The PDK used here is IHP SG13G2 with a modified .lib file: the timing, capacitance and power values were changed, while the .lef, .gds and wire RC files are unchanged. All results below are for the modified .lib, and differ from what the original PDK gives.

**src/rtl/traffic_pkg.sv**
```systemverilog
// Shared types for the traffic controller: FSM states and the lamp colour
// each state drives onto the intersection.
package traffic_pkg;

  typedef enum logic [2:0] {
    GREEN,
    AMBER,
    CLEAR,
    PREEMPT_CLR,
    PREEMPT
  } state_t;

  typedef enum logic [1:0] {
    LAMP_DARK,
    LAMP_GREEN,
    LAMP_AMBER,
    LAMP_RED
  } lamp_t;

  function automatic lamp_t lamp_for(state_t s);
    case (s)
      GREEN, PREEMPT:     return LAMP_GREEN;
      AMBER:              return LAMP_AMBER;
      CLEAR, PREEMPT_CLR: return LAMP_RED;
      default:            return LAMP_DARK;
    endcase
  endfunction

endpackage

```
**src/rtl/traffic_ctrl_gen_if.sv**
```systemverilog
// Sensor/emergency inputs and lamp/status outputs of the intersection
// controller; master is the environment side, slave is the controller.
interface traffic_ctrl_gen_if #(
  parameter int N_PHASES       = 4,
  parameter int SENS_PER_PHASE = 2,
  parameter int CNT_W          = 8
);
  localparam int PW = $clog2(N_PHASES);

  logic [N_PHASES*SENS_PER_PHASE-1:0] sensors;
  logic                               emerg_req;
  logic [PW-1:0]                      emerg_phase;
  logic [N_PHASES-1:0]                green;
  logic [N_PHASES-1:0]                amber;
  logic                               all_red;
  logic [PW-1:0]                      cur_phase;
  logic [CNT_W-1:0]                   busy_cnt;

  modport master (
    output sensors, emerg_req, emerg_phase,
    input  green, amber, all_red, cur_phase, busy_cnt
  );

  modport slave (
    input  sensors, emerg_req, emerg_phase,
    output green, amber, all_red, cur_phase, busy_cnt
  );

endinterface

```
**src/rtl/rr_phase_sel.sv**
```systemverilog
// Round-robin scan for the next phase to serve, starting just after cur_phase.
// The current phase is the last candidate so a lone request on it is not lost.
module rr_phase_sel #(
  parameter  int N_PHASES = 4,
  localparam int PW       = $clog2(N_PHASES)
) (
  input  logic [N_PHASES-1:0] req,
  input  logic [PW-1:0]       cur_phase,
  output logic [PW-1:0]       next_phase,
  output logic                any_other
);

  logic [PW-1:0] idx;

  // Walk from farthest to nearest so the closest requester is written last.
  always_comb begin
    next_phase = PW'((int'(cur_phase) + 1) % N_PHASES);
    any_other  = 1'b0;
    idx        = '0;
    for (int i = N_PHASES; i >= 1; i--) begin
      idx = PW'((int'(cur_phase) + i) % N_PHASES);
      if (req[idx]) begin
        next_phase = idx;
        if (i != N_PHASES) any_other = 1'b1;
      end
    end
  end

endmodule

```
**src/rtl/traffic_ctrl_gen.sv**
```systemverilog
// Sensor-driven N-phase intersection controller with amber, all-red clearance
// and emergency preemption; all lamp outputs come straight from registers.
module traffic_ctrl_gen
  import traffic_pkg::*;
#(
  parameter int N_PHASES       = 4,
  parameter int SENS_PER_PHASE = 2,
  parameter int CNT_W          = 8,
  parameter int GREEN_UNIT     = 30,
  parameter int MIN_GREEN      = 10,
  parameter int AMBER_T        = 5,
  parameter int CLEAR_T        = 2
) (
  input  logic             clk,
  input  logic             rst,
  traffic_ctrl_gen_if.slave bus
);

  localparam int PW = $clog2(N_PHASES);
  localparam logic [CNT_W-1:0] MIN_LOAD   = CNT_W'(MIN_GREEN - 1);
  localparam logic [CNT_W-1:0] AMBER_LOAD = CNT_W'(AMBER_T - 1);
  localparam logic [CNT_W-1:0] CLEAR_LOAD = CNT_W'(CLEAR_T - 1);

  state_t              state, state_n;
  logic [PW-1:0]       cur_phase, phase_n;
  logic [CNT_W-1:0]    busy_cnt, cnt_n;
  logic                pend, pend_n;
  logic [PW-1:0]       target, target_n;
  logic [N_PHASES-1:0] green_q, green_n;
  logic [N_PHASES-1:0] amber_q, amber_n;
  logic                all_red_q, all_red_n;

  logic [N_PHASES-1:0] req_vec;
  int                  pc [N_PHASES];
  logic [PW-1:0]       scan_phase;
  logic                any_other;
  logic                phase_ok;
  logic                ereq;

  // Product saturates at the counter's full scale instead of wrapping.
  function automatic logic [CNT_W-1:0] green_load(input int k);
    int len;
    if (k == 0) begin
      len = MIN_GREEN;
    end else begin
      len = GREEN_UNIT * k;
      if (len > (1 << CNT_W) - 1) len = (1 << CNT_W) - 1;
    end
    return CNT_W'(len - 1);
  endfunction

  for (genvar p = 0; p < N_PHASES; p++) begin : g_phase
    assign req_vec[p] = |bus.sensors[p*SENS_PER_PHASE +: SENS_PER_PHASE];
    assign pc[p]      = $countones(bus.sensors[p*SENS_PER_PHASE +: SENS_PER_PHASE]);
  end

  rr_phase_sel #(
    .N_PHASES (N_PHASES)
  ) u_sel (
    .req        (req_vec),
    .cur_phase  (cur_phase),
    .next_phase (scan_phase),
    .any_other  (any_other)
  );

  always_comb begin
    phase_ok = 1'b0;
    for (int p = 0; p < N_PHASES; p++) begin
      if (bus.emerg_phase == PW'(p)) phase_ok = 1'b1;
    end
  end

  assign ereq = bus.emerg_req & phase_ok;

  // Preempt requests are tested before interval expiry so they win a tie.
  always_comb begin
    state_n  = state;
    phase_n  = cur_phase;
    cnt_n    = busy_cnt - 1'b1;
    pend_n   = pend;
    target_n = target;
    case (state)
      GREEN: begin
        if (ereq && bus.emerg_phase != cur_phase) begin
          state_n  = AMBER;
          cnt_n    = AMBER_LOAD;
          pend_n   = 1'b1;
          target_n = bus.emerg_phase;
        end else if (ereq) begin
          state_n = PREEMPT;
          cnt_n   = '0;
        end else if (busy_cnt == '0) begin
          if (any_other) begin
            state_n = AMBER;
            cnt_n   = AMBER_LOAD;
          end else begin
            cnt_n = MIN_LOAD;
          end
        end
      end
      AMBER: begin
        if (ereq && !pend) begin
          pend_n   = 1'b1;
          target_n = bus.emerg_phase;
        end
        if (busy_cnt == '0) begin
          state_n = pend_n ? PREEMPT_CLR : CLEAR;
          cnt_n   = CLEAR_LOAD;
        end
      end
      CLEAR: begin
        if (ereq) begin
          state_n  = PREEMPT_CLR;
          cnt_n    = CLEAR_LOAD;
          pend_n   = 1'b1;
          target_n = bus.emerg_phase;
        end else if (busy_cnt == '0) begin
          state_n = GREEN;
          phase_n = scan_phase;
          cnt_n   = green_load(pc[scan_phase]);
        end
      end
      PREEMPT_CLR: begin
        if (busy_cnt == '0) begin
          state_n = PREEMPT;
          phase_n = target;
          cnt_n   = '0;
          pend_n  = 1'b0;
        end
      end
      PREEMPT: begin
        cnt_n = '0;
        if (!ereq) begin
          state_n = AMBER;
          cnt_n   = AMBER_LOAD;
        end
      end
      default: begin
        state_n = GREEN;
        cnt_n   = MIN_LOAD;
      end
    endcase
  end

  always_comb begin
    green_n   = '0;
    amber_n   = '0;
    all_red_n = 1'b0;
    case (lamp_for(state_n))
      LAMP_GREEN: green_n[phase_n] = 1'b1;
      LAMP_AMBER: amber_n[phase_n] = 1'b1;
      LAMP_RED:   all_red_n        = 1'b1;
      default:    ;
    endcase
  end

  always_ff @(posedge clk or posedge rst) begin
    if (rst) begin
      state     <= GREEN;
      cur_phase <= '0;
      busy_cnt  <= MIN_LOAD;
      pend      <= 1'b0;
      target    <= '0;
      green_q   <= N_PHASES'(1);
      amber_q   <= '0;
      all_red_q <= 1'b0;
    end else begin
      state     <= state_n;
      cur_phase <= phase_n;
      busy_cnt  <= cnt_n;
      pend      <= pend_n;
      target    <= target_n;
      green_q   <= green_n;
      amber_q   <= amber_n;
      all_red_q <= all_red_n;
    end
  end

  assign bus.green     = green_q;
  assign bus.amber     = amber_q;
  assign bus.all_red   = all_red_q;
  assign bus.cur_phase = cur_phase;
  assign bus.busy_cnt  = busy_cnt;

endmodule
```
**src/flat_wrapper.sv**
```systemverilog
// flat-port wrapper written by rule: the top's interface ports become plain ports
module traffic_ctrl_gen_flat import traffic_pkg::*;
#(
  parameter int N_PHASES       = 4,
  parameter int SENS_PER_PHASE = 2,
  parameter int CNT_W          = 8,
  parameter int GREEN_UNIT     = 30,
  parameter int MIN_GREEN      = 10,
  parameter int AMBER_T        = 5,
  parameter int CLEAR_T        = 2
)
  (clk, rst, bus_sensors, bus_emerg_req, bus_emerg_phase, bus_green, bus_amber, bus_all_red, bus_cur_phase, bus_busy_cnt);
  traffic_ctrl_gen_if #(.N_PHASES(N_PHASES), .SENS_PER_PHASE(SENS_PER_PHASE), .CNT_W(CNT_W)) bus_i ();
  input  logic clk;
  input  logic rst;
  input wire logic [$bits(bus_i.sensors)-1:0] bus_sensors;
  input wire logic [$bits(bus_i.emerg_req)-1:0] bus_emerg_req;
  input wire logic [$bits(bus_i.emerg_phase)-1:0] bus_emerg_phase;
  output wire logic [$bits(bus_i.green)-1:0] bus_green;
  output wire logic [$bits(bus_i.amber)-1:0] bus_amber;
  output wire logic [$bits(bus_i.all_red)-1:0] bus_all_red;
  output wire logic [$bits(bus_i.cur_phase)-1:0] bus_cur_phase;
  output wire logic [$bits(bus_i.busy_cnt)-1:0] bus_busy_cnt;
  assign bus_i.sensors = bus_sensors;
  assign bus_i.emerg_req = bus_emerg_req;
  assign bus_i.emerg_phase = bus_emerg_phase;
  assign bus_green = bus_i.green;
  assign bus_amber = bus_i.amber;
  assign bus_all_red = bus_i.all_red;
  assign bus_cur_phase = bus_i.cur_phase;
  assign bus_busy_cnt = bus_i.busy_cnt;
  traffic_ctrl_gen #(.N_PHASES(N_PHASES), .SENS_PER_PHASE(SENS_PER_PHASE), .CNT_W(CNT_W), .GREEN_UNIT(GREEN_UNIT), .MIN_GREEN(MIN_GREEN), .AMBER_T(AMBER_T), .CLEAR_T(CLEAR_T)) u_core (.clk(clk), .rst(rst), .bus(bus_i));
endmodule
```
**config.mk**
```make
export PLATFORM = ihp-sg13g2
export DESIGN_NAME = traffic_ctrl_gen_flat
export DESIGN_NICKNAME = d
export VERILOG_FILES = /design/src/rtl/traffic_pkg.sv /design/src/rtl/traffic_ctrl_gen_if.sv /design/src/rtl/rr_phase_sel.sv /design/src/rtl/traffic_ctrl_gen.sv /design/src/flat_wrapper.sv
export SDC_FILE = /design/constraint.sdc
export NUM_CORES = 1
export LEC_CHECK = 0
export ABC_AREA = 1
export BUFFER_PORTS_ARGS = -buffer_cell sg13g2_buf_4
export CAP_MARGIN = 5
export CORE_UTILIZATION = 50
export DETAILED_ROUTE_END_ITERATION = 6
export LIB_FILES = /design/modified/sg13g2_stdcell_typ_1p20V_25C.lib
export PLACE_DENSITY = 0.81
export SYNTH_ARGS = -nofsm -noshare
export SYNTH_HDL_FRONTEND = slang
export SYNTH_SLANG_ARGS = --single-unit
```
**constraint.sdc**
```tcl
create_clock -name clk -period 3.5 [get_ports clk]
set_input_delay 0.7 -clock clk [delete_from_list [all_inputs] [get_ports clk]]
set_output_delay 0.7 -clock clk [all_outputs]
set_load 0.05 [all_outputs]
```
**ihp-sg13g2_excerpts/config.mk**
```make
# Some lines of ihp-sg13g2/config.mk
# A value set with ?= is a default, which the design's own settings replace.
export DONT_USE_CELLS += \
sg13g2_lgcp_1 \
sg13g2_sighold \
sg13g2_slgcp_1 \
sg13g2_dfrbp_2
export IO_PLACER_V ?= Metal2
export IO_PLACER_H ?= Metal3
export MIN_ROUTING_LAYER    ?= Metal2
export MAX_ROUTING_LAYER    ?= Metal5
```
**ihp-sg13g2_excerpts/tech.lef**
```lef
# Some lines of ihp-sg13g2/lef/sg13g2_tech.lef
LAYER Metal1
  TYPE ROUTING ;
  DIRECTION HORIZONTAL ;
  PITCH 0.42 ;
  WIDTH 0.16 ;
END Metal1
LAYER Metal2
  TYPE ROUTING ;
  DIRECTION VERTICAL ;
  PITCH 0.48 ;
  WIDTH 0.20 ;
END Metal2
LAYER Metal3
  TYPE ROUTING ;
  DIRECTION HORIZONTAL ;
  PITCH 0.42 ;
  WIDTH 0.20 ;
END Metal3
LAYER Metal4
  TYPE ROUTING ;
  DIRECTION VERTICAL ;
  PITCH 0.48 ;
  WIDTH 0.20 ;
END Metal4
LAYER Metal5
  TYPE ROUTING ;
  DIRECTION HORIZONTAL ;
  PITCH 0.42 ;
  WIDTH 0.20 ;
END Metal5
# Some lines of ihp-sg13g2/lef/sg13g2_stdcell.lef
SITE CoreSite
  CLASS CORE ;
  SIZE 0.48 BY 3.78 ;
END CoreSite
```
**ihp-sg13g2_excerpts/setRC.tcl**
```tcl
# Some lines of ihp-sg13g2/setRC.tcl
# Resistance in kohm and capacitance in pF, per um of wire. Final timing uses extracted values instead.
set_layer_rc -layer Metal2 -resistance 2.53519E-03 -capacitance 1.69121E-04
set_layer_rc -layer Metal3 -resistance 1.54329E-03 -capacitance 1.82832E-04
set_layer_rc -layer Metal4 -resistance 6.31424E-04 -capacitance 1.66454E-04
set_layer_rc -layer Metal5 -resistance 6.84051E-04 -capacitance 8.57431E-05
set_wire_rc -signal -resistance 2.07259E-03 -capacitance 1.73072E-04
set_wire_rc -clock -resistance 2.48603E-03 -capacitance 1.44812E-04
```
**ihp-sg13g2_excerpts/modified/cells.lib**
```liberty
/* modified .lib: these are not the original PDK's values */
/* An excerpt, not the whole library; the values are the modified ones that the flow read. Cells:
   for some kinds of gate, the type with the most total area after synthesis of the first run. It
   also covers part of the worst setup path after synthesis of the first run. Some of that path's
   arcs have their delay table, with only the index points near the path's slews and loads. Further
   tables are examples, with their first few index points only. Other cells, attributes and tables
   are omitted. */
/* /design/modified/sg13g2_stdcell_typ_1p20V_25C.lib (modified) */
library (sg13g2_stdcell_typ_1p20V_25C) {
  delay_model : table_lookup;
  capacitive_load_unit (1,pf);
  leakage_power_unit : "1pW";
  time_unit : "1ns";
  voltage_unit : "1V";
  input_threshold_pct_fall : 50;
  input_threshold_pct_rise : 50;
  nom_voltage : 1.2;
  output_threshold_pct_fall : 50;
  output_threshold_pct_rise : 50;
  slew_lower_threshold_pct_fall : 20;
  slew_lower_threshold_pct_rise : 20;
  slew_upper_threshold_pct_fall : 80;
  slew_upper_threshold_pct_rise : 80;
  power_lut_template (POWER_7x7ds1) {
    variable_1 : input_transition_time;
    variable_2 : total_output_net_capacitance;
  }
  lu_table_template (TIMING_DELAY_7x7ds1) {
    variable_1 : input_net_transition;
    variable_2 : total_output_net_capacitance;
  }
  power_lut_template (passive_POWER_7x1ds1) {
    variable_1 : input_transition_time;
  }
  cell (sg13g2_a21oi_1) {
    area : 9.072;
    cell_leakage_power : 67.5414;
    pin (Y) {
      direction : "output";
      function : "!((A1*A2)+B1)";
      timing () {
        related_pin : "A1";
        timing_sense : negative_unate;
        timing_type : combinational;
        cell_rise (TIMING_DELAY_7x7ds1) {
          index_1 ("0.0186, 0.0966, 0.174");
          index_2 ("0.001, 0.0234, 0.039");
          values ( \
            "0.0469102, 0.178703, 0.268736", \
            "0.0726478, 0.211162, 0.301619", \
            "0.0867366, 0.238452, 0.33006" \
          );
        }
      }
    }
    pin (A1) {
      direction : "input";
      capacitance : 0.00364684;
    }
    pin (A2) {
      direction : "input";
      capacitance : 0.00368988;
    }
    pin (B1) {
      direction : "input";
      capacitance : 0.00348273;
    }
  }
  cell (sg13g2_and2_1) {
    area : 9.072;
    cell_leakage_power : 96.327;
    pin (X) {
      direction : "output";
      function : "(A*B)";
      timing () {
        related_pin : "A";
        timing_sense : positive_unate;
        timing_type : combinational;
        cell_rise (TIMING_DELAY_7x7ds1) {
          index_1 ("0.0186, 0.0966");
          index_2 ("0.001, 0.0234");
          values ( \
            "0.0397785, 0.0810492", \
            "0.0590923, 0.100947" \
          );
        }
      }
    }
    pin (A) {
      direction : "input";
      capacitance : 0.00289852;
    }
    pin (B) {
      direction : "input";
      capacitance : 0.00289118;
    }
  }
  cell (sg13g2_buf_4) {
    area : 14.5152;
    cell_leakage_power : 317.113;
    pin (X) {
      direction : "output";
      function : "A";
      timing () {
        related_pin : "A";
        timing_sense : positive_unate;
        timing_type : combinational;
        cell_rise (TIMING_DELAY_7x7ds1) {
          index_1 ("0.0186, 0.0966");
          index_2 ("0.001, 0.0936, 0.156");
          values ( \
            "0.0744058, 0.153796, 0.200019", \
            "0.11819, 0.198822, 0.244804" \
          );
        }
      }
    }
    pin (A) {
      direction : "input";
      capacitance : 0.00488684;
    }
  }
  cell (sg13g2_dfrbpq_1) {
    area : 48.9888;
    cell_leakage_power : 270.573;
    pin (Q) {
      direction : "output";
      function : "IQ";
      timing () {
        related_pin : "CLK";
        timing_sense : non_unate;
        timing_type : rising_edge;
        cell_rise (TIMING_DELAY_7x7ds1) {
          index_1 ("0.0186, 0.0966, 0.174");
          index_2 ("0.001, 0.0234, 0.039");
          values ( \
            "0.0969134, 0.137365, 0.164221", \
            "0.120207, 0.161015, 0.187943", \
            "0.136122, 0.176855, 0.203776" \
          );
        }
      }
    }
    pin (CLK) {
      direction : "input";
      capacitance : 0.00407143;
      internal_power () {
        rise_power (passive_POWER_7x1ds1) {
          index_1 ("0.0186, 0.0966, 0.174");
          values ( \
            "0.0104945, 0.0101275, 0.0101526" \
          );
        }
      }
    }
    pin (D) {
      direction : "input";
      capacitance : 0.00208684;
    }
    pin (RESET_B) {
      direction : "input";
      capacitance : 0.00747739;
    }
    ff (IQ,IQN) {
      clear : "RESET_B'";
      clocked_on : "CLK";
      next_state : "D";
    }
  }
  cell (sg13g2_inv_1) {
    area : 5.4432;
    cell_leakage_power : 68.6735;
    pin (Y) {
      direction : "output";
      function : "!(A)";
      timing () {
        related_pin : "A";
        timing_sense : negative_unate;
        timing_type : combinational;
        cell_rise (TIMING_DELAY_7x7ds1) {
          index_1 ("0.0186, 0.0966, 0.174");
          index_2 ("0.001, 0.0234, 0.039");
          values ( \
            "0.0119275, 0.0492402, 0.0743195", \
            "0.0231034, 0.0738798, 0.0999584", \
            "0.0286864, 0.0933974, 0.122517" \
          );
        }
      }
    }
    pin (A) {
      direction : "input";
      capacitance : 0.00361299;
    }
  }
  cell (sg13g2_mux2_1) {
    area : 18.144;
    cell_leakage_power : 226.632;
    pin (X) {
      direction : "output";
      function : "(!S*A0)+(S*A1)";
      timing () {
        related_pin : "A0";
        timing_sense : positive_unate;
        timing_type : combinational;
        cell_rise (TIMING_DELAY_7x7ds1) {
          index_1 ("0.0186, 0.0966");
          index_2 ("0.001, 0.0234");
          values ( \
            "0.0676534, 0.128128", \
            "0.0980647, 0.158824" \
          );
        }
      }
    }
    pin (A0) {
      direction : "input";
      capacitance : 0.00305861;
    }
    pin (A1) {
      direction : "input";
      capacitance : 0.00317307;
    }
    pin (S) {
      direction : "input";
      capacitance : 0.00555534;
    }
  }
  cell (sg13g2_nand2_1) {
    area : 7.2576;
    cell_leakage_power : 53.6221;
    pin (Y) {
      direction : "output";
      function : "!(A*B)";
      timing () {
        related_pin : "A";
        timing_sense : negative_unate;
        timing_type : combinational;
        cell_rise (TIMING_DELAY_7x7ds1) {
          index_1 ("0.0186, 0.0966");
          index_2 ("0.001, 0.0234");
          values ( \
            "0.0172657, 0.0660138", \
            "0.0332163, 0.0984299" \
          );
        }
        cell_fall (TIMING_DELAY_7x7ds1) {
          index_1 ("0.0186, 0.0966");
          index_2 ("0.001, 0.0234");
          values ( \
            "0.0229135, 0.0943479", \
            "0.0402277, 0.125855" \
          );
        }
      }
      timing () {
        related_pin : "B";
        timing_sense : negative_unate;
        timing_type : combinational;
        cell_fall (TIMING_DELAY_7x7ds1) {
          index_1 ("0.0186, 0.0966, 0.174");
          index_2 ("0.001, 0.0234");
          values ( \
            "0.0266463, 0.097413", \
            "0.0453677, 0.125446", \
            "0.0562181, 0.149233" \
          );
        }
      }
      internal_power () {
        related_pin : "B";
        rise_power (POWER_7x7ds1) {
          index_1 ("0.0186, 0.0966");
          index_2 ("0.001, 0.0234");
          values ( \
            "0.00109335, 0.00117604", \
            "0.00100784, 0.00109974" \
          );
        }
      }
    }
    pin (A) {
      direction : "input";
      capacitance : 0.00424232;
    }
    pin (B) {
      direction : "input";
      capacitance : 0.00437784;
    }
  }
  cell (sg13g2_nor2_1) {
    area : 7.2576;
    cell_leakage_power : 53.9003;
    pin (Y) {
      direction : "output";
      function : "!(A+B)";
    }
    pin (A) {
      direction : "input";
      capacitance : 0.00392248;
    }
    pin (B) {
      direction : "input";
      capacitance : 0.00376559;
    }
  }
  cell (sg13g2_nor2_2) {
    area : 10.8864;
    pin (Y) {
      direction : "output";
      function : "!(A+B)";
      timing () {
        related_pin : "B";
        timing_sense : negative_unate;
        timing_type : combinational;
        cell_rise (TIMING_DELAY_7x7ds1) {
          index_1 ("0.0966, 0.174, 0.3294");
          index_2 ("0.001, 0.0234, 0.039");
          values ( \
            "0.0428155, 0.110591, 0.149338", \
            "0.0515812, 0.134139, 0.176313", \
            "0.0637377, 0.170148, 0.22135" \
          );
        }
      }
    }
    pin (A) {
      direction : "input";
      capacitance : 0.00748628;
    }
    pin (B) {
      direction : "input";
      capacitance : 0.00722957;
    }
  }
  cell (sg13g2_o21ai_1) {
    area : 9.072;
    cell_leakage_power : 79.7832;
    pin (Y) {
      direction : "output";
      function : "!((A1+A2)*B1)";
      timing () {
        related_pin : "A1";
        timing_sense : negative_unate;
        timing_type : combinational;
        cell_rise (TIMING_DELAY_7x7ds1) {
          index_1 ("0.0186, 0.0966");
          index_2 ("0.001, 0.0234");
          values ( \
            "0.0427786, 0.143121", \
            "0.0610229, 0.16386" \
          );
        }
      }
      internal_power () {
        related_pin : "B1";
        rise_power (POWER_7x7ds1) {
          index_1 ("0.0186, 0.0966");
          index_2 ("0.001, 0.0234");
          values ( \
            "0.00107021, 0.00139475", \
            "0.000973288, 0.00124559" \
          );
        }
      }
    }
    pin (A1) {
      direction : "input";
      capacitance : 0.00458531;
    }
    pin (A2) {
      direction : "input";
      capacitance : 0.00454322;
    }
    pin (B1) {
      direction : "input";
      capacitance : 0.0043651;
    }
  }
  cell (sg13g2_or2_1) {
    area : 9.072;
    cell_leakage_power : 98.8097;
    pin (X) {
      direction : "output";
      function : "(A+B)";
      timing () {
        related_pin : "A";
        timing_sense : positive_unate;
        timing_type : combinational;
        cell_rise (TIMING_DELAY_7x7ds1) {
          index_1 ("0.0186, 0.0966, 0.174");
          index_2 ("0.001, 0.0234, 0.039");
          values ( \
            "0.0377657, 0.0819685, 0.111069", \
            "0.0626654, 0.107219, 0.136354", \
            "0.078723, 0.123859, 0.152967" \
          );
        }
      }
    }
    pin (A) {
      direction : "input";
      capacitance : 0.00266625;
    }
    pin (B) {
      direction : "input";
      capacitance : 0.00248089;
    }
  }
  cell (sg13g2_xnor2_1) {
    area : 14.5152;
    pin (Y) {
      direction : "output";
      function : "!(A^B)";
      timing () {
        related_pin : "B";
        timing_sense : non_unate;
        timing_type : combinational;
        cell_rise (TIMING_DELAY_7x7ds1) {
          index_1 ("0.0186, 0.0966, 0.174");
          index_2 ("0.001, 0.0234");
          values ( \
            "0.030641, 0.117137", \
            "0.0490354, 0.140545", \
            "0.0605716, 0.162823" \
          );
        }
      }
    }
    pin (A) {
      direction : "input";
      capacitance : 0.00697102;
    }
    pin (B) {
      direction : "input";
      capacitance : 0.0063095;
    }
  }
  cell (sg13g2_xor2_1) {
    area : 14.5152;
    cell_leakage_power : 127.524;
    pin (X) {
      direction : "output";
      function : "(A^B)";
    }
    pin (A) {
      direction : "input";
      capacitance : 0.00712413;
    }
    pin (B) {
      direction : "input";
      capacitance : 0.00636816;
    }
  }
}
```
# results with the modified .lib
; Word-level counts from Yosys, hierarchy flattened
; Cells that the tools add are included.
[totals]
in_bits = 13
output_inout_bits = 19
elab_cells = 135
regBits = 25
[classes]
n_eq_ne = 19
n_bitwise = 2
add_sub_neg = 10
order_cmp = 8
n_mul = 1
reduce_logical = 19
muxes = 68
[op_table]
columns = cell, n
row1 = two-way mux 8 bit, 12
row2 = binary-select mux 32 bit (select 2 bit), 1
row3 = two-way mux 32 bit, 2
row4 = one-hot mux 8 bit (5 select lines), 1
row5 = > comparator 32 x 9 -> 1 bit (second input constant), 1
row6 = logical NOT 32 bit, 1
row7 = multiplier 5 x 32 -> 31 bit (first input constant), 1
row8 = two-way mux 3 bit, 10
row9 = two-way mux 2 bit, 10
row10 = two-way mux 1 bit, 19
row11 = less-than comparator 2 x 3 -> 1 bit (second input constant), 5
row12 = one-hot mux 3 bit (5 select lines), 1
row13 = == test 3 x 2 -> 1 bit (second input constant), 4
row14 = two-way mux 4 bit, 3
row15 = one-hot mux 2 bit (3 select lines), 2
row16 = OR reduction 2 bit, 6
row17 = adder 1 x 1 -> 2 bit, 4
row18 = binary-select mux 1 bit (select 2 bit), 4
row19 = == test 2 bit (second input constant), 4
row20 = logical NOT 8 bit, 1
row21 = inequality test 2 x 1 -> 1 bit (second input constant), 4
row22 = AND reduction 4 bit, 2
row23 = subtractor 8 x 1 -> 8 bit (second input constant), 1
row24 = subtractor 8 x 2 -> 8 bit (second input constant), 1
row25 = 19 further kinds, 27

; Logic depth before layout (Yosys ltp)
; Gate-level depths: netlist of the first run.
[depth]
word_depth = 22
ltp_mapped = 15
mapped_depth_nobuf = 15

; Hierarchy
; A second synthesis of the first run with hierarchy kept.
[unflattened]
hier_cells = 222
area_unflattened_um2 = 2921.1
[by_module_without_submodules]
columns = module, seq_area_each_um2, area_per_inst_um2, cells_each, instances
row1 = traffic_ctrl_gen, 1175.7, 2552.8, 182, 1
row2 = rr_phase_sel, 0.0, 368.3, 40, 1

; Worst setup path after synthesis of the first run
; Ideal clock, no wire load.
[synth_timing]
path_kind = in2reg
start = input bus_sensors[2]
end = register u_core.amber_q[0], in the netlist u_core.bus.amber[0]
arrival_ns = 1.523
slack_ns = 1.907
setup_ns = 0.071
n_path_buf = 0
stages = 12
t_required_ns = 3.429
path_cell_list = o21ai_1 nand2_1 nand2_1 nand2_1 o21ai_1 nand2_1 xnor2_1 nand2_2 nand3_1 nand3_1 nor2_2 and2_1
[synth_between]
word_cells_on_any_way = 39
classes_between = order compare (2) / eq/ne (5) / mux (27) / reduce/logical (5)
[synth_lines]
columns = element, line_no
row1 = start: declaration, flat_wrapper.sv:16  ; input wire logic [$bits(bus_i.sensors)-1:0] bus_sensors;
row2 = OR reduction 2 bit (*), traffic_ctrl_gen.sv:53  ; assign req_vec[p] = |bus.sensors[p*SENS_PER_PHASE +: SENS_PER_PHASE];
row3 = binary-select mux 1 bit (select 2 bit), rr_phase_sel.sv:22  ; if (req[idx]) begin
row4 = two-way mux 1 bit (not written as such), rr_phase_sel.sv:22
row5 = two-way mux 2 bit (3 in series), rr_phase_sel.sv:22
row6 = two-way mux 2 bit (*), rr_phase_sel.sv:22
row7 = two-way mux 2 bit (*), traffic_ctrl_gen.sv:117  ; end else if (busy_cnt == '0) begin
row8 = two-way mux 2 bit (*), traffic_ctrl_gen.sv:112  ; if (ereq) begin
row9 = one-hot mux 2 bit (2 select lines) (*), traffic_ctrl_gen.sv:82  ; case (state)
row10 = named net u_core.phase_n[0], traffic_ctrl_gen.sv:25  ; logic [PW-1:0] cur_phase, phase_n;
row11 = less-than comparator 2 x 3 -> 1 bit (not written as such) or greater-or-equal comparator 2 x 1 -> 1 bit (tied branches), traffic_ctrl_gen.sv:151  ; LAMP_AMBER: amber_n[phase_n] = 1'b1;
row12 = logical AND 1 bit (not written as such), traffic_ctrl_gen.sv:151
row13 = two-way mux 1 bit (not written as such), traffic_ctrl_gen.sv:151
row14 = demux 1 bit (select 2 bit) (*), traffic_ctrl_gen.sv:151
row15 = two-way mux 4 bit (*), traffic_ctrl_gen.sv:149  ; case (lamp_for(state_n))
row16 = named net u_core.amber_n[0], traffic_ctrl_gen.sv:30  ; logic [N_PHASES-1:0] amber_q, amber_n;
row17 = end signal: assignment, traffic_ctrl_gen.sv:174  ; amber_q <= amber_n;
row18 = end: declaration, traffic_ctrl_gen.sv:30
; The timed path passes the listed nets; every way through them passes the cells marked *. The select of a mux whose other input is x is not followed.
; A chain may end at the register's enable or synchronous reset.

; Worst setup path after layout of the first run
[layout_timing]
start = input bus_sensors[6]
end = register u_core.amber_q[0], in the netlist u_core.bus.amber[0]
; The elaborated chain is that of the path after synthesis.

; The excerpt's cells in the synthesized netlist of the first run
[synth_cell_usage]
columns = cell, n, area_um2
row1 = dfrbpq_1, 24, 1175.7
row2 = nand2_1, 44, 319.3
row3 = o21ai_1, 23, 208.7
row4 = inv_1, 28, 152.4
row5 = nor2_1, 19, 137.9
row6 = a21oi_1, 9, 81.6
row7 = and2_1, 8, 72.6
row8 = xor2_1, 4, 58.1
row9 = xnor2_1, 3, 43.5
row10 = mux2_1, 2, 36.3
row11 = or2_1, 3, 27.2
row12 = nor2_2, 2, 21.8
row13 = buf_4, 1, 14.5
row14 = other types (15), 43, 449.9
row15 = all cells, 213, 2799.6

; Slew, load and delay along the worst setup path after synthesis of the first run
; Ideal clock, no wire load.
[synth_path_start]
path_kind = in2reg
input_arrival_ns = 0.7000
[synth_path_arcs]
columns = cell, pins, edges, input_slew_ns, output_load_pF, arc_delay_ns, t_out_ns
row1 = o21ai_1, A1 to Y, fall to rise, 0.0000, 0.0046, 0.0542, 0.7542
row2 = nand2_1, B to Y, rise to fall, 0.0513, 0.0123, 0.0722, 0.8265
row3 = nand2_1, A to Y, fall to rise, 0.0642, 0.0075, 0.0435, 0.8700
row4 = nand2_1, B to Y, rise to fall, 0.0416, 0.0045, 0.0435, 0.9135
row5 = o21ai_1, A1 to Y, fall to rise, 0.0316, 0.0043, 0.0607, 0.9742
row6 = nand2_1, A to Y, rise to fall, 0.0512, 0.0126, 0.0701, 1.0443
row7 = xnor2_1, B to Y, fall to rise, 0.0653, 0.0212, 0.1226, 1.1669
row8 = nand2_2, A to Y, rise to fall, 0.1326, 0.0042, 0.0482, 1.2150
row9 = nand3_1, A to Y, fall to rise, 0.0342, 0.0043, 0.0306, 1.2456
row10 = nand3_1, A to Y, rise to fall, 0.0323, 0.0253, 0.1506, 1.3963
row11 = nor2_2, B to Y, fall to rise, 0.1721, 0.0072, 0.0741, 1.4704
row12 = and2_1, A to X, rise to rise, 0.0610, 0.0021, 0.0523, 1.5227
[synth_path_end]
arrival_ns = 1.5227
t_required_ns = 3.4294
slack_ns = 1.9067

# results with the modified .lib
==> flow_metrics.py, run 1 <==
metrics = {
    "placed_design": {
        "buffer_ports.inserted": 31,
        "pre_cts_ws_ns": 1.687,
        "final_weighted_congestion_of_routability_driven_global_placement": 0.4728,
        "place_inst": 247,
        "dp_hpwl_um": 4051,
    },
    "floorplanning": {
        "die_x_um": 109.8,
        "tapcell.inserted": 0,
        "chipHeight_um": 109.8,
        "starting_utilization_of_the_core_area": 0.5239,
        "num_rows": 19,
        "floorplan.core_area_um2": 5343,
        "io_pins": 32,
        "fp.dieArea_um2": 12060,
    },
    "global_routing": {
        "number_of_global_route_vias_before_repair": 1488,
        "globalRouteOverflowTotal": 0,
        "global_route_usage_over_all_layers": 0.05977,
        "grt_max_degree": 9,
        "global_route_wire_length_before_repair_um": 8380,
        "antenna_violations_before_repair": 0,
    },
    "finish": {
        "layout_commonest_cell": "sg13g2_nand2_1",
        "final.fill_count": 303,
        "antenna-diode-count": 0,
        "flow.area_growth_from_synthesis_pct": 19.18,
        "drive_above_1_share": 0.1984,
        "utilization": 0.6244,
        "fin_cells": 252,
        "number_of_nets_in_the_final_layout": 267,
        "layout.cells.most_common_list": "sg13g2_nand2_1, sg13g2_buf_4, sg13g2_inv_1, sg13g2_dfrbpq_1, sg13g2_o21ai_1",
    },
    "sta": {
        "number_of_max_fanout_violations_in_the_final_report": 0,
        "timing.hold.ws_ns": 0.2059,
        "rsz0062_at_grt": "false",
        "setup_viol": 0,
        "worst_slew_pin_slew_ns": 0.3107,
        "achievable-frequency_mhz": 619.0,
        "slew_viol_final": 0,
        "worst_clk_skew_ns": 0.004585,
        "final.setup.worst_slack_ns": 1.884,
        "timing.final.crit_share": 0.4616,
        "final.min_clock_period_ns": 1.616,
        "hold_viol": 0,
        "timing.max_slew.rel_slack": 0.8761,
        "fin_tns_setup_ns": 0,
    },
    "setup_path": {
        "setup.worst_path.start_class": "primary input",
        "worst-endpoint-required_ns": 3.65,
        "timing.critical_path.buf_inv": 1,
        "critical_path_arrival_ns": 1.76,
        "worstPathMaxFanout": 6,
        "cpMostUsedCell": "sg13g2_nand2_1",
        "rr_endpoint": "u_core.bus.amber[0]",
        "critical_path.slowest_cell": "sg13g2_nand3_1",
        "rr_worst_depth": 14,
        "crit_cells": 13,
        "path_cells": "buf_4 > o21ai_1 > nand2_1 > nand2_1 > nand2_1 > o21ai_1 > nand2_1 > xnor2_1 > nand2_2 > nand3_1 > nand3_1 > nor2_2 > and2_1",
        "cpLargestDelayFamily": "simple AND/OR/NAND/NOR gates",
        "critical_path_class": "primary input to register",
        "critical-path-max-stage-delay_ns": 0.22,
        "crit_path_end_kind": "register",
        "crit-reg2reg-launch": "u_core.bus.cur_phase[0]",
        "regToRegSetupSlack_ns": 2.00,
    },
    "power_and_ir_drop": {
        "ir_drop_v": 0.006194,
        "p_leak_nw": 84.18,
        "power.density_cell_area_nw_per_um2": 434.4,
    },
    "clock_tree": {
        "clk_transition_reported_paths_ns": 0.05,
        "clock_tree.buffer_depth": 2,
        "cts_post_setup_buffers_inserted": 0,
        "clkLatencyLatePin_ns": 0.22,
        "cts_buffers": 5,
        "tritoncts": "built",
        "clkSinkCount": 24,
        "cts-resized-gates": 0,
        "cts_hold_buf": 0,
        "cts.htree.levels": 2,
        "clk_root_buffer_cell": "sg13g2_buf_4",
    },
    "drt": {
        "wirelength_metal2_um": 2726,
        "drc_errors": 0,
        "route.detailed.wl_per_inst_um": 19.44,
        "antenna_violating_nets_post_route": 0,
        "via_per_inst": 5.619,
        "wl_metal4_um": 35,
        "vias": 1416,
        "wl_metal3_um": 2136,
        "drt_iter0_markers": 73,
        "postRouteWirelength_um": 4898,
        "drt-pass1-iter-count": 4,
    },
    "worst_hold_path": {
        "holdCritPathClass": "register to register",
        "worstHoldPathCells": 2,
        "hold_path.startpoint": "u_core.bus.busy_cnt[7]",
        "worstHoldEndpoint": "u_core.bus.busy_cnt[7]",
    },
    "synth": {
        "synth_seq_area_share": 0.4200,
        "synth_cell_types": 28,
        "synth_area_um2": 2800,
        "synth_area_per_cell_um2": 13.14,
        "yosys_register_bits": 24,
        "most_used_flip_flop_cell_after_synthesis": "sg13g2_dfrbpq_1",
        "net_count_after_synthesis": 226,
        "yosysWarningCount": 1,
        "synthCells": 213,
    },
    "run": {
        "max_cap_violations": 0,
    },
    "outcome": {
        "run_status": "finished, final reports clean",
    },
}
[tightest hold or removal path, cell delays in order (launching register included)]
cell and delay (ns):
sg13g2_dfrbpq_1 0.12, sg13g2_inv_1 0.04, sg13g2_nor3_1 0.03
[layer usage]
layer,global-route usage,vias to the layer above,part of all wire
Metal1,-,780,-
Metal2,0.1535,623,0.56
Metal3,0.09349,13,0.44
Metal4,0,0,0.0071
Metal5,0,-,0
[sequential cells by signal, indices dropped and copies added, names as in the netlist]
name                  cells
u_core.bus.busy_cnt       8
u_core.pend               1
u_core.bus.cur_phase      2
u_core.bus.all_red        1
u_core.bus.green          4
u_core.state              2
u_core.target             2
u_core.bus.amber          4
[worst max-delay path by stage]
stage	from	endpoint	slack [ns]
after global routing	bus_sensors[4]	u_core.bus.amber[0]	1.78
final	bus_sensors[6]	u_core.bus.amber[0]	1.88
after detailed placement	bus_sensors[6]	u_core.bus.green[2]	1.69
after CTS	bus_sensors[6]	u_core.bus.green[2]	1.91
after global placement	bus_sensors[0]	u_core.bus.green[2]	1.72
after floorplan	bus_sensors[2]	u_core.bus.amber[0]	1.91
[cell usage after synthesis (3+ instances only)]
cell	instances	area [um^2]
sg13g2_nor2b_1	3	27.22
sg13g2_a21oi_1	9	81.65
sg13g2_nor2_1	19	137.9
sg13g2_xnor2_1	3	43.55
sg13g2_nand2b_1	3	27.22
sg13g2_or2_1	3	27.22
sg13g2_inv_1	28	152.4
sg13g2_nand3_1	12	108.9
sg13g2_o21ai_1	23	208.7
sg13g2_nand2_1	44	319.3
sg13g2_and2_1	8	72.58
sg13g2_nor3_1	6	54.43
sg13g2_dfrbpq_1	24	1176
sg13g2_nand2_2	4	43.55
sg13g2_xor2_1	4	58.06
[final cells by class]
class	instances	area, um^2	area share
clock buffer	5	72.58	0.02175
timing repair buffer	35	479.0	0.1436
multi-input combinational	157	1432	0.4290
inverter	31	177.8	0.05329
sequential	24	1176	0.3524
[cell families (layout without fill, tap and decap cells)]
logic type	count (synthesis)	in the layout	synth area share
mux	2	2	0.01296
buf+inv	32	71	0.06870
flops	24	24	0.4200
compound gates	37	37	0.1270
simple gates	111	111	0.3351
xor+xnor	7	7	0.03629
[per-stage QoR]
step	instance area [um^2]	total power (W)
detailed placement	3264	0.001346
finish	3337	0.001450
global placement	3264	0.001333
CTS	3337	0.001453
floorplan	2800	0.001155
global route	3337	0.001566
[report_power, final]
| part | total, W | switching (W) | internal, W |
|---|---|---|---|
| sequential | 0.000549 | 0.0000595 | 0.000490 |
| clock | 0.000107 | 0.0000698 | 0.0000376 |
| combinational | 0.000793 | 0.000581 | 0.000211 |
Note: power is estimated with default switching activity, not from simulation.
==> run 2: changes to the inputs <==
--- a/config.mk
+++ b/config.mk
@@ -5,13 +5,13 @@
 export SDC_FILE = /design/constraint.sdc
 export NUM_CORES = 1
 export LEC_CHECK = 0
-export ABC_AREA = 1
+export ABC_AREA = 0
 export BUFFER_PORTS_ARGS = -buffer_cell sg13g2_buf_4
 export CAP_MARGIN = 5
 export CORE_UTILIZATION = 50
 export DETAILED_ROUTE_END_ITERATION = 6
 export LIB_FILES = /design/modified/sg13g2_stdcell_typ_1p20V_25C.lib
-export PLACE_DENSITY = 0.81
+export PLACE_DENSITY = 0.8
 export SYNTH_ARGS = -nofsm -noshare
 export SYNTH_HDL_FRONTEND = slang
 export SYNTH_SLANG_ARGS = --single-unit
==> constraint.sdc (replaced) <==
create_clock -name clk -period 1.55 [get_ports clk]
set_input_delay 0.31 -clock clk [delete_from_list [all_inputs] [get_ports clk]]
set_output_delay 0.31 -clock clk [all_outputs]
set_load 0.05 [all_outputs]
# results with the modified .lib
==> flow_metrics.py, run 2 <==
metrics = {
    "placed_design": {
        "final_weighted_congestion_of_routability_driven_global_placement": 0.4734,
        "buffer_ports.inserted": 31,
        "dp_hpwl_um": 5012,
        "place_inst": 255,
    },
    "setup_path": {
        "setup.worst_path.start_class": "register",
        "cpLargestDelayFamily": "simple AND/OR/NAND/NOR gates",
        "worst-endpoint-required_ns": 1.69,
        "critical_path_arrival_ns": 1.41,
        "crit_cells": 7,
        "regToRegSetupSlack_ns": 0.28,
        "crit_path_end_kind": "register",
        "rr_endpoint": "u_core.bus.amber[0]",
        "crit-reg2reg-launch": "u_core.bus.busy_cnt[1]",
        "critical-path-max-stage-delay_ns": 0.32,
        "critical_path.slowest_cell": "sg13g2_nor4_2",
        "timing.critical_path.buf_inv": 1,
        "rr_worst_depth": 7,
        "path_cells": "nand2b_2 > nor4_2 > mux2_2 > a22oi_1 > and3_1 > inv_1 > nor3_1",
        "critical_path_class": "register to register",
        "worstPathMaxFanout": 6,
    },
    "clock_tree": {
        "clkSinkCount": 24,
        "tritoncts": "built",
        "clk_transition_reported_paths_ns": 0.06,
        "cts_hold_buf": 0,
        "clkLatencyLatePin_ns": 0.23,
        "clock_tree.buffer_depth": 2,
        "cts_buffers": 5,
        "clk_root_buffer_cell": "sg13g2_buf_4",
        "cts-resized-gates": 0,
        "cts.htree.levels": 2,
        "cts_post_setup_buffers_inserted": 0,
    },
    "drt": {
        "wl_metal4_um": 156,
        "wl_metal3_um": 2780,
        "wirelength_metal2_um": 3249,
        "drc_errors": 0,
        "drt-pass1-iter-count": 4,
        "via_per_inst": 6.458,
        "postRouteWirelength_um": 6186,
        "route.detailed.wl_per_inst_um": 23.79,
        "drt_iter0_markers": 138,
        "antenna_violating_nets_post_route": 0,
        "vias": 1679,
    },
    "sta": {
        "worst_slew_pin_slew_ns": 0.3357,
        "hold_viol": 0,
        "achievable-frequency_mhz": 789.2,
        "fin_tns_setup_ns": 0,
        "slew_viol_final": 0,
        "timing.max_slew.rel_slack": 0.8661,
        "rsz0062_at_grt": "false",
        "number_of_max_fanout_violations_in_the_final_report": 0,
        "setup_viol": 0,
        "worst_clk_skew_ns": 0.01001,
        "timing.final.crit_share": 0.8174,
        "final.min_clock_period_ns": 1.267,
    },
    "global_routing": {
        "grt_use_metal2": 0.1785,
        "global_route_wire_length_before_repair_um": 10040,
        "global_route_usage_over_all_layers": 0.07010,
        "grt_max_degree": 9,
        "grt.metal3_usage": 0.1099,
        "number_of_global_route_vias_before_repair": 1625,
        "grtUsagemetal4": 0,
        "grt-busiest-layer": "Metal2",
        "globalRouteOverflowTotal": 0,
        "antenna_violations_before_repair": 0,
    },
    "synth": {
        "synth_seq_area_share": 0.3803,
        "synth_area_per_cell_um2": 14.31,
        "synth_cell_types": 31,
        "synth_largest_area_cell": "sg13g2_dfrbpq_1",
        "yosysWarningCount": 1,
        "post_synth_main_area_contributors": "sg13g2_dfrbpq_1, sg13g2_o21ai_1, sg13g2_nor3_1",
        "synth.most_common_cell": "sg13g2_dfrbpq_1",
        "ys_top_cells_by_count": "sg13g2_dfrbpq_1, sg13g2_o21ai_1, sg13g2_nor2_1",
        "synthCells": 216,
        "most_used_flip_flop_cell_after_synthesis": "sg13g2_dfrbpq_1",
        "yosys_register_bits": 24,
        "synth_area_um2": 3092,
        "synth_top_cell_area_share": 0.3803,
        "net_count_after_synthesis": 229,
    },
    "worst_hold_path": {
        "worstHoldPathCells": 1,
        "worstHoldEndpoint": "u_core.bus.busy_cnt[7]",
        "holdCritPathClass": "register to register",
        "hold_path.startpoint": "u_core.bus.busy_cnt[7]",
    },
    "finish": {
        "layout_commonest_cell": "sg13g2_buf_4",
        "layout.cells.most_common_list": "sg13g2_buf_4, sg13g2_dfrbpq_1, sg13g2_o21ai_1, sg13g2_nor2_1",
        "fin_cells": 260,
        "largest_register_ff_count": 8,
        "drive_above_1_share": 0.1769,
        "final.fill_count": 329,
        "flow.area_growth_from_synthesis_pct": 18.19,
        "largest_register": "u_core.bus.busy_cnt",
        "number_of_nets_in_the_final_layout": 275,
        "antenna-diode-count": 0,
    },
    "outcome": {
        "run_status": "finished, final reports clean",
    },
    "floorplanning": {
        "starting_utilization_of_the_core_area": 0.5227,
        "die_x_um": 113.6,
        "chipHeight_um": 113.6,
        "fp.dieArea_um2": 12910,
        "io_pins": 32,
        "floorplan.core_area_um2": 5915,
        "num_rows": 20,
        "tapcell.inserted": 0,
    },
    "power_and_ir_drop": {
        "ir_drop_v": 0.005409,
        "p_leak_nw": 94.57,
        "power.density_cell_area_nw_per_um2": 774.8,
    },
    "run": {
        "max_cap_violations": 0,
    },
}
[run 2: cell type report]
class,instances,area [um^2],share of cell area
repair buffers,46,558.8,0.1529
clock buffers,5,72.58,0.01986
multi-input cells,173,1782,0.4876
flip-flops and latches,24,1176,0.3217
inverters,12,65.32,0.01787
[run 2: power by group]
part,switching [W],internal [W]
Combinational,0.000963,0.000410
Sequential,0.000132,0.00107
Clock,0.000174,0.0000852
Total,0.00127,0.00156
[run 2: worst max-delay path by stage]
stage | start | endpoint | slack (ns)
after floorplan | bus_sensors[0] | u_core.bus.green[0] | 0.34
after global placement | bus_sensors[4] | u_core.bus.green[2] | 0.25
after detailed placement | bus_sensors[4] | u_core.bus.green[1] | 0.16
after CTS | u_core.bus.busy_cnt[1] | u_core.bus.amber[0] | 0.27
after global routing | u_core.bus.busy_cnt[1] | u_core.bus.amber[0] | 0.18
final | u_core.bus.busy_cnt[1] | u_core.bus.amber[0] | 0.28
[run 2: kinds of logic (layout without fill, tap and decap cells)]
kind of cell | Yosys count | in the layout | synth area share
AO/OA/AOI/OAI | 52 | 52 | 0.1743
buffers and inverters | 19 | 63 | 0.04343
multiplexers | 4 | 4 | 0.02406
flip-flops | 24 | 24 | 0.3803
XOR/XNOR | 8 | 8 | 0.03756
AND/OR/NAND/NOR | 109 | 109 | 0.3404
[run 2: metrics by stage]
| step | utilization | instance area (um^2) | hold WS (ns) | total power [W] | setup slack (ns) |
|---|---|---|---|---|---|
| CTS | 0.6178 | 3654 | 0.1968 | 0.002841 | 0.2666 |
| finish | 0.6178 | 3654 | 0.1950 | 0.002831 | 0.2830 |
| global placement | 0.6055 | 3582 | 0.1807 | 0.002554 | 0.2534 |
| global route | 0.6178 | 3654 | 0.2031 | 0.003011 | 0.1780 |
| detailed placement | 0.6055 | 3582 | 0.1859 | 0.002576 | 0.1587 |
| floorplan | - | 3092 | 0.1787 | 0.002206 | 0.3370 |
[run 2: layer usage]
| metal | vias to the layer above | part of all wire |
|---|---|---|
| Metal1 | 882 | - |
| Metal4 | 0 | 0.025 |
| Metal2 | 754 | 0.53 |
| Metal5 | - | 0 |
| Metal3 | 43 | 0.45 |
==> run 3: changes to the inputs <==
--- a/config.mk
+++ b/config.mk
@@ -5,13 +5,13 @@
 export SDC_FILE = /design/constraint.sdc
 export NUM_CORES = 1
 export LEC_CHECK = 0
-export ABC_AREA = 0
+export ABC_AREA = 1
 export BUFFER_PORTS_ARGS = -buffer_cell sg13g2_buf_4
 export CAP_MARGIN = 5
 export CORE_UTILIZATION = 50
 export DETAILED_ROUTE_END_ITERATION = 6
 export LIB_FILES = /design/modified/sg13g2_stdcell_typ_1p20V_25C.lib
-export PLACE_DENSITY = 0.8
+export PLACE_DENSITY = 0.81
 export SYNTH_ARGS = -nofsm -noshare
 export SYNTH_HDL_FRONTEND = slang
 export SYNTH_SLANG_ARGS = --single-unit
==> constraint.sdc (replaced) <==
create_clock -name clk -period 1.3 [get_ports clk]
set_input_delay 0.26 -clock clk [delete_from_list [all_inputs] [get_ports clk]]
set_output_delay 0.26 -clock clk [all_outputs]
set_load 0.05 [all_outputs]
# results with the modified .lib
==> flow_metrics.py, run 3 (same netlist as run 1, synthesis figures left out) <==
metrics = {
    "power_and_ir_drop": {
        "fin_total_pwr_w": 0.004193,
        "combPwrFrac": 0.577,
        "power.share.sequential": 0.354,
        "p_leak_nw": 79.45,
        "p_int_w": 0.002137,
        "ir_drop_v": 0.01419,
        "clock_power_share": 0.069,
        "switching_share": 0.4905,
        "power.density_cell_area_nw_per_um2": 1167,
        "net-switching-power_w": 0.002057,
    },
    "setup_path": {
        "crit-reg2reg-launch": "u_core.bus.cur_phase[0]",
        "rr_worst_depth": 14,
        "worst-endpoint-required_ns": 1.43,
        "critical_path_arrival_ns": 1.41,
        "critical_path_class": "register to register",
        "worstSetupEndpoint": "u_core.bus.green[2]",
        "critPathLaunch": "u_core.bus.cur_phase[0]",
        "rr_endpoint": "u_core.bus.green[2]",
        "worstPathMaxFanout": 8,
        "regToRegSetupSlack_ns": 0.03,
        "crit_path_end_kind": "register",
        "setup.worst_path.start_class": "register",
    },
    "global_routing": {
        "global_route_usage_over_all_layers": 0.06182,
        "number_of_global_route_vias_before_repair": 1530,
        "grt_max_degree": 9,
        "globalRouteOverflowTotal": 0,
        "global_route_wire_length_before_repair_um": 8704,
        "antenna_violations_before_repair": 0,
    },
    "sta": {
        "timing.final.crit_share": 0.9791,
        "worst_clk_skew_ns": 0.004977,
        "setup_viol": 0,
        "number_of_max_fanout_violations_in_the_final_report": 0,
        "final.min_clock_period_ns": 1.273,
        "worst_slew_pin_slew_ns": 0.1992,
        "hold_viol": 0,
        "rsz0062_at_grt": "true",
        "timing.max_slew.rel_slack": 0.9206,
        "achievable-frequency_mhz": 785.6,
        "slew_viol_final": 0,
    },
    "drt": {
        "vias": 1569,
        "drc_errors": 0,
        "drt-pass1-iter-count": 4,
        "via_per_inst": 5.564,
        "postRouteWirelength_um": 5355,
        "antenna_violating_nets_post_route": 0,
        "route.detailed.wl_per_inst_um": 18.99,
        "drt_iter0_markers": 71,
    },
    "finish": {
        "largest_register_ff_count": 8,
        "flow.area_growth_from_synthesis_pct": 28.39,
        "fin_cells": 282,
        "layout_commonest_cell": "sg13g2_nand2_1",
        "largest_register": "u_core.bus.busy_cnt",
        "antenna-diode-count": 0,
        "multiInputGateArea_um2": 1459,
        "utilization": 0.6727,
        "number_of_nets_in_the_final_layout": 297,
        "area.sequential_um2": 1181,
        "final.fill_count": 287,
        "drive_above_1_share": 0.2270,
        "layout.cells.most_common_list": "sg13g2_nand2_1, sg13g2_buf_4, sg13g2_buf_1, sg13g2_inv_1, sg13g2_o21ai_1",
    },
    "worst_hold_path": {
        "holdCritPathClass": "register to register",
    },
    "floorplanning": {
        "fp.dieArea_um2": 12060,
        "starting_utilization_of_the_core_area": 0.5239,
        "die_x_um": 109.8,
        "io_pins": 32,
        "tapcell.inserted": 0,
        "chipHeight_um": 109.8,
        "num_rows": 19,
        "floorplan.core_area_um2": 5343,
    },
    "clock_tree": {
        "clkSinkCount": 24,
        "cts_buffers": 5,
        "clock_tree.buffer_depth": 2,
        "clkLatencyLatePin_ns": 0.22,
        "clk_root_buffer_cell": "sg13g2_buf_4",
        "clk_transition_reported_paths_ns": 0.05,
        "cts.htree.levels": 2,
        "tritoncts": "built",
    },
    "placed_design": {
        "dp_hpwl_um": 4163,
        "place_inst": 265,
        "final_weighted_congestion_of_routability_driven_global_placement": 0.4677,
        "buffer_ports.inserted": 31,
    },
    "run": {
        "max_cap_violations": 0,
    },
    "outcome": {
        "run_status": "finished, final reports clean",
    },
}
## run 3: changes by cell type in the layout (fill, tap and decap cells not counted), moves of 4 or more
| cell | delta |
|---|---|
| sg13g2_nor2_2 | +4 |
| sg13g2_nand2b_1 | -4 |
| sg13g2_or4_1 | -4 |
| sg13g2_nand2_1 | +29 |
| sg13g2_nor3_1 | -9 |
| sg13g2_buf_1 | +16 |
| sg13g2_or2_1 | -5 |
| sg13g2_nand2_2 | +7 |
| sg13g2_nand3_1 | +4 |
| sg13g2_a221oi_1 | -8 |
| sg13g2_a21oi_1 | -5 |
| sg13g2_nor2b_1 | -4 |
| sg13g2_inv_1 | +15 |
## run 3: cell type report
| type | count | area share |
|---|---|---|
| clock buffer | 5 | 0.02019 |
| sequential | 24 | 0.3286 |
| multi-input combinational | 157 | 0.4059 |
| inverter | 31 | 0.04997 |
| timing repair buffer | 65 | 0.1954 |
## run 3: how the worst min path moves through the flow
stage / from / end / slack (ns) / depth (start not counted)
detailed placement: u_core.bus.busy_cnt[7] / u_core.bus.busy_cnt[7] / 0.20 / 2
finish: u_core.bus.busy_cnt[7] / u_core.bus.busy_cnt[7] / 0.21 / 2
floorplan: u_core.pend / u_core.pend / 0.21 / 2
CTS: u_core.bus.busy_cnt[7] / u_core.bus.busy_cnt[7] / 0.21 / 2
global placement: u_core.bus.busy_cnt[7] / u_core.bus.busy_cnt[7] / 0.20 / 2
global route: bus_emerg_phase[1] / u_core.target[1] / 0.21 / 2
## run 3: critical path: stages, from the launching register on
cell             delay [ns]
sg13g2_dfrbpq_2        0.15
sg13g2_buf_1           0.09
sg13g2_o21ai_1         0.03
sg13g2_nand2_1         0.07
sg13g2_nand2_1         0.05
sg13g2_nand2_1         0.05
sg13g2_o21ai_1         0.06
sg13g2_nand2_1         0.07
sg13g2_xnor2_1         0.10
sg13g2_buf_1           0.12
sg13g2_nand2_2         0.04
sg13g2_nand3_1         0.03
sg13g2_nand3_1         0.10
sg13g2_buf_2           0.15
sg13g2_nor3_1          0.09
## run 3: metal layers
metal,vias to the layer above,wire length [um],track usage
Metal4,0,159,0
Metal1,844,-,-
Metal3,26,2218,0.09083
Metal2,699,2978,0.1667
Metal5,-,0,0
## run 3: power by group through the flow
stage	combinational, W	clock (W)	sequential [W]
floorplan	0.00142	0	0.00170
global placement	0.00222	0	0.00149
detailed placement	0.00224	0	0.00150
CTS	0.00225	0.000297	0.00148
global route	0.00270	0.000319	0.00151
finish	0.00242	0.000288	0.00148
## run 3: what timing repair did
action	in CTS	in global routing
hold buffers	0	0
setup buffers	0	12
setup endpoints to repair	0	13
resized for setup	0	11
## run 3: metrics by stage
step | setup WS, ns | TNS, ns | hold slack (ns) | instance area (um^2)
after floorplan | 0.03305 | 0 | 0.2072 | 2809
after CTS | 0.02457 | 0 | 0.2121 | 3471
after detailed placement | -0.02302 | -0.05290 | 0.2018 | 3398
final | 0.02714 | 0 | 0.2085 | 3594
after global routing | -0.06349 | -0.4406 | 0.2097 | 3594
after global placement | -0.002117 | -0.002117 | 0.2008 | 3398
